[config.mk]
export PLATFORM = ihp-sg13g2
export DESIGN_NAME = ydemux4_frame
export DESIGN_NICKNAME = d
export VERILOG_FILES = /design/src/rtl/ydemux4_frame.sv
export SDC_FILE = /design/constraint.sdc
export NUM_CORES = 1
export LEC_CHECK = 0
export BUFFER_PORTS_ARGS = -buffer_cell sg13g2_buf_2
export CAP_MARGIN = 20
export CORE_UTILIZATION = 55
export DETAILED_ROUTE_END_ITERATION = 10
export GPL_ROUTABILITY_DRIVEN = 1
export GPL_TIMING_DRIVEN = 0
export PLACE_DENSITY = 0.87
export SYNTH_ARGS = -nofsm -noshare
export SYNTH_HDL_FRONTEND = slang
export SYNTH_SLANG_ARGS = --single-unit
[constraint.sdc]
create_clock -name clk -period 4.7 [get_ports clk]
set_input_delay 0.47 -clock clk [delete_from_list [all_inputs] [get_ports clk]]
set_output_delay 0.47 -clock clk [all_outputs]
set_load 0.05 [all_outputs]
[src/rtl/ydemux4_frame.sv]
`default_nettype none
// ============================================================================
// Module   : ydemux4_frame
// Purpose  : Collects a serial word stream into four lanes and holds the
//            completed frame until the consumer acknowledges it.
//            Optional YDEMUX4_SKID_EN: accept the next frame's first word in
//            the acknowledge cycle.
// Revision : 1.0 - initial release
// ============================================================================
module ydemux4_frame #(
    parameter int W = 32
) (
    input  logic         clk,
    input  logic         reset,
    input  logic [W-1:0] in_data,
    input  logic         in_valid,
    output logic         in_ready,
    input  logic         flush,
    input  logic         frame_ack,
    output logic [W-1:0] z0,
    output logic [W-1:0] z1,
    output logic [W-1:0] z2,
    output logic [W-1:0] z3,
    output logic [3:0]   lane_fill,
    output logic         frame_valid
);

    typedef enum logic [0:0] {
        FILL = 1'b0,
        HOLD = 1'b1
    } state_t;

    state_t     r_state;
    logic [1:0] r_cnt;
    logic       w_ready;
    logic       w_xfer;

    // Ready never looks at in_valid, so the source may wait on it freely.
    always_comb begin
        w_ready = 1'b0;
        if (!flush) begin
            if (r_state == FILL) begin
                w_ready = 1'b1;
            end else begin
`ifdef YDEMUX4_SKID_EN
                w_ready = frame_ack;
`else
                w_ready = 1'b0;
`endif
            end
        end
    end

    assign in_ready = w_ready;
    assign w_xfer   = in_valid && w_ready;

    always_ff @(posedge clk or posedge reset) begin
        if (reset) begin
            r_state     <= FILL;
            r_cnt       <= 2'd0;
            z0          <= '0;
            z1          <= '0;
            z2          <= '0;
            z3          <= '0;
            lane_fill   <= 4'b0000;
            frame_valid <= 1'b0;
        end else if (flush) begin
            // Lane contents survive a flush; only the bookkeeping is cleared.
            r_state     <= FILL;
            r_cnt       <= 2'd0;
            lane_fill   <= 4'b0000;
            frame_valid <= 1'b0;
        end else begin
            case (r_state)
                FILL: begin
                    if (w_xfer) begin
                        case (r_cnt)
                            2'd0:    z0 <= in_data;
                            2'd1:    z1 <= in_data;
                            2'd2:    z2 <= in_data;
                            default: z3 <= in_data;
                        endcase
                        lane_fill[r_cnt] <= 1'b1;
                        r_cnt            <= r_cnt + 2'd1;
                        if (r_cnt == 2'd3) begin
                            r_state     <= HOLD;
                            frame_valid <= 1'b1;
                        end
                    end
                end
                default: begin
                    if (frame_ack) begin
                        r_state     <= FILL;
                        frame_valid <= 1'b0;
                        lane_fill   <= 4'b0000;
                        r_cnt       <= 2'd0;
`ifdef YDEMUX4_SKID_EN
                        if (w_xfer) begin
                            z0        <= in_data;
                            lane_fill <= 4'b0001;
                            r_cnt     <= 2'd1;
                        end
`endif
                    end
                end
            endcase
        end
    end

endmodule
`default_nettype wire

# --- Yosys cells after proc, flatten, opt, wreduce, memory -nomap -nowiden ---
# Cells that the tools add are included.
classes:
  addsub: 1
  magnitude_cmp: 2
  eq_ne: 4
  muxes: 22
  bitwise_logic: 4
  reduce_logical: 12
op_table:
  columns: ["cell", "count"]
  rows:
  - ["4-bit two-way mux", 4]
  - ["4-bit AND reduction", 4]
  - ["1-bit two-way mux", 13]
  - ["2-bit two-way mux", 4]
  - ["3-bit nonzero test", 2]
  - ["2-bit == test (second input constant)", 2]
  - ["4-bit bitwise OR", 1]
  - ["2-bit by 3-bit < comparator with 1-bit output (second input constant)", 1]
  - ["3-bit inequality test (second input constant)", 1]
  - ["1-bit NOT", 3]
  - ["3-bit AND reduction", 1]
  - ["3-bit OR reduction", 1]
  - ["2-bit by 1-bit adder with 2-bit output (second input constant)", 1]
  - ["1-bit demux with 2-bit select", 1]
  - ["2-bit by 1-bit == test with 1-bit output (second input constant)", 1]
  - ["2-bit by 1-bit greater-or-equal comparator with 1-bit output (second input constant)", 1]
  - ["1-bit logical AND", 2]
  - ["2-bit logical NOT", 1]
  - ["2-bit AND reduction", 1]
totals:
  ff_bits: 136
  inputBits: 37
  out_inout_bits: 134
  elab_cells: 53

# --- Depth between registers and ports, before layout ---
depth:
  ltp_word: 8
  mapped_depth: 6
  ltp_nobuf: 3

# --- Worst setup path after synthesis ---
# Ideal clock, no wire load.
synth_path:
  kind: "input to register"
  from: "input port flush"
  to: "register z3[11]"
  setup_time_ns: 0.121
  arrival_time_ns: 1.146
  setup_slack_ns: 3.433
  cell_stages: 5
  n_path_buf: 2
  cell_sequence: "nor2_2 -> nand3_1 -> buf_4 -> buf_16 -> mux2_1"
synth_via:
  elab_chain_cells: 3
synth_rtl:
  columns: ["item", "line", "source"]
  rows:
  - ["from (decl)", "18", "input logic flush,"]
  - ["1-bit two-way mux", "41", "if (!flush) begin"]
  - ["1-bit logical AND", "55", "assign w_xfer = in_valid && w_ready;"]
  - ["4-bit AND reduction (no source line) *", null, null]
  - ["to (signal assigned)", "81", "default: z3 <= in_data;"]
  - ["to (decl)", "23", "output logic [W-1:0] z3,"]
# Every way passes the cells marked *; elsewhere a longest branch is shown, timed or not.
# A chain may end at the register's enable or synchronous reset.

# --- Final worst setup path ---
layout_path:
  from: "register r_state"
  to: "output port in_ready"
layout_via:
  elab_chain_cells: 2
layout_rtl:
  columns: ["item", "line", "source"]
  rows:
  - ["from (decl)", "33", "state_t r_state;"]
  - ["from (signal assigned)", "59", "r_state <= FILL;"]
  - ["from (signal assigned)", "69", "r_state <= FILL;"]
  - ["from (signal assigned)", "86", "r_state <= HOLD;"]
  - ["1-bit two-way mux", "42", "if (r_state == FILL) begin"]
  - ["1-bit two-way mux", "41", null]
  - ["to (decl)", "17", "output logic in_ready,"]
# No other way between the ends.

==> run_results.csv <==
group,metric,value,unit
status,violations,"max-fanout violations",
global_route,grt_pass1_wl,30.1,mm
global_route,grt_pass1_vias,3796,
power,internal_power,0.00282,W
finish,final_common_cell,"buf_2",
power,vdd_drop_max,0.00379,V
finish,layout-drive-gt1-share,41.5,%
clock_network,clock_latency,0.43,ns
die,fp.dieH,167,um
status,status,"finished with violations",
global_route,grt.total_usage,9.80,%
die,rows,34,
yosys,syn-num-nets,350,
clock_network,numCtsBuffers,49,
placement,place_congestion,0.564,
critical_path,cp.depth,3,
critical_path,arrival,1.01,ns
critical_path,reg2reg_from,"r_state",
yosys,syn_area_per_cell,30.6,um^2
clock_network,root_buffer,"buf_4",
yosys,syn_inst,313,
routing,wl_per_cell,35.0,um
timing,drv_fanout,1,
finish,nNetsFinal,607,
routing,drc,0,
critical_path,crit_path_end_kind,"output pin",
clock_network,post_cts_resize_count,0,
clock_network,htree_levels,5,
die,io_pins,171,
routing,vias_per_cell,5.98,
clock_network,clk_pin_slew,0.03,ns
die,fp.dieW,167,um
timing,slew_violations,0,
die,die-area,0.0279,mm^2
global_route,grt_antenna_before_repair,0,
placement,io_buffers,170,
yosys,synth_warnings,1,
timing,tightest_slew,0.298,ns
routing,vias,3444,
clock_network,clockBufferDepth,3,
worst_hold_path,hold_path.class,"in -> reg",
timing,max_freq,674,MHz
yosys,synth-seq-cells,136,
run,maxCapViolations,0,
finish,register_area,0.00666,mm^2
critical_path,critPathMaxFanout,8,
timing,fin_setup_tns,0,ns
critical_path,worstRegToRegCells,7,
critical_path,r2r-end,"z3[11]",
clock_network,cts_setup_buffers,0,
routing,drt-pass1-iter-count,4,
power,clkPwrFrac,21.2,%
timing,finalCritPeriodShare,31.6,%
routing,totalWireLength,20.2,mm
worst_hold_path,min-delay-start,"flush",
die,coreArea,0.0169,mm^2
finish,diodes,0,
clock_network,cts.sinks,136,
placement,dpl.hpwl,15.6,mm
timing,setup_ws,3.22,ns
placement,dp_slack,3.06,ns
critical_path,path_cells,"buf_1, nor2_2, buf_2",
critical_path,path_class,"reg -> out",
timing,setup_viol,0,
finish,fin_util,72.7,%
timing,clock_skew,0.0101,ns
clock_network,postCtsHoldBufs,0,
critical_path,crit_path_end,"in_ready",
critical_path,cp_slowest_stage_delay,0.18,ns
global_route,grt_max_degree,17,
power,comb_power_share,25.9,%
critical_path,reg2reg_slack,3.37,ns
critical_path,path_delay_family,"buffers and inverters",
clock_network,cts_tree,"built",
timing,grt_setup_unrepaired,"false",
critical_path,crit_path_start_kind,"register",
routing,first_iter_violations,184,
critical_path,crit_path_start,"r_state",
power,seq_power_share,52.9,%
critical_path,critical-path-slowest-cell,"dfrbpq_1",
finish,area_delta_synth_final,28.2,%
yosys,netlist_area,0.00959,mm^2
power,switching_share,28.7,%
global_route,grt_overflow,0,
yosys,ys_seq_area_share,69.5,%
timing,finalCriticalPeriod,1.48,ns
power,switchingPower,0.00113,W
finish,multi_input_area,0.00263,mm^2
routing,ant_nets,0,
finish,layout_common_cells,"175 x buf_2, 136 x dfrbpq_1, 129 x mux2_1",
critical_path,path_buf_inv,2,
yosys,ys_types,21,
die,nWellTaps,0,
power,p_leak,395,nW
critical_path,crit_required,4.23,ns
timing,slew_headroom,88.1,%
timing,final_hold_viol_count,0,
power,power.density,321,mW/mm^2
finish,fillers,669,
die,start_util,56.7,%
==> final cells by class <==
cell class                 instances  share of cell area (%)
sequential                       136                    54.2
multi-input combinational        159                    21.4
timing repair buffer             206                    14.7
clock buffer                      49                    6.97
buffer                            15                    2.30
clock inverter                     8                   0.354
inverter                           3                   0.133
==> power by group through the flow <==
stage                     clock network, W  registers [W]  logic, W
final                             0.000835        0.00209   0.00102
after global placement                   0        0.00211   0.00101
after CTS                         0.000840        0.00209   0.00103
after global routing              0.000899        0.00211   0.00106
after detailed placement                 0        0.00210   0.00103
after floorplan                          0        0.00260  0.000190
==> synthesized netlist by cell type <==
cell | count | area, um^2
nor2b_2 | 1 | 12.7
nor2_2 | 1 | 10.9
nand2b_1 | 2 | 18.1
buf_2 | 5 | 45.4
a21o_1 | 1 | 12.7
nand3_1 | 2 | 18.1
nand2_1 | 2 | 14.5
dfrbpq_1 | 136 | 6660
nor2_1 | 6 | 43.5
a22oi_1 | 1 | 10.8
nand2_2 | 2 | 21.8
nor3_2 | 1 | 16.3
nor2b_1 | 2 | 18.1
xor2_1 | 1 | 14.5
inv_1 | 3 | 16.3
buf_16 | 3 | 136
a21oi_1 | 6 | 54.4
and2_1 | 1 | 9.07
mux2_1 | 129 | 2340
or2_1 | 1 | 9.07
buf_4 | 7 | 102
==> worst min path at each step <==
stage | endpoint | cells after the start | slack [ns]
final | r_cnt[0] | 2 | 0.23
after floorplan | r_cnt[1] | 2 | 0.33
after detailed placement | lane_fill[1] | 2 | 0.28
after global placement | lane_fill[3] | 2 | 0.27
after global routing | r_cnt[1] | 2 | 0.20
after CTS | r_cnt[0] | 2 | 0.21
==> per-layer routing <==
| metal | wire length (um) | share of wire (%) | global-route usage, % |
|---|---|---|---|
| Metal3 | 8470 | 42 | 14.4 |
| Metal4 | 268 | 1.3 | 0 |
| Metal5 | 0 | 0 | 0 |
| Metal2 | 11400 | 57 | 26.2 |
==> metrics by stage <==
stage / hold slack, ns / instances / total power [W] / area [um^2]
floorplan: 0.333 / 313 / 0.00279 / 9590
global placement: 0.271 / 483 / 0.00311 / 11100
detailed placement: 0.278 / 519 / 0.00313 / 11400
CTS: 0.211 / 576 / 0.00396 / 12300
global route: 0.202 / 576 / 0.00407 / 12300
finish: 0.228 / 576 / 0.00395 / 12300
==> cells by family (layout without fill, tap and decap cells) <==
kind of cell | count (synthesis) | after routing | share of synthesized area (%)
buf+inv | 18 | 281 | 3.12
xor+xnor | 1 | 1 | 0.151
mux | 129 | 129 | 24.4
flops | 136 | 136 | 69.5
compound gates | 8 | 8 | 0.813
simple gates | 21 | 21 | 2.01
==> flip-flops by register name, indices dropped and copies added, names as in the netlist <==
name         flops
frame_valid      1
lane_fill        4
r_cnt            2
r_state          1
z0              32
z1              32
z2              32
z3              32
Power figures use the tool's default switching activity.
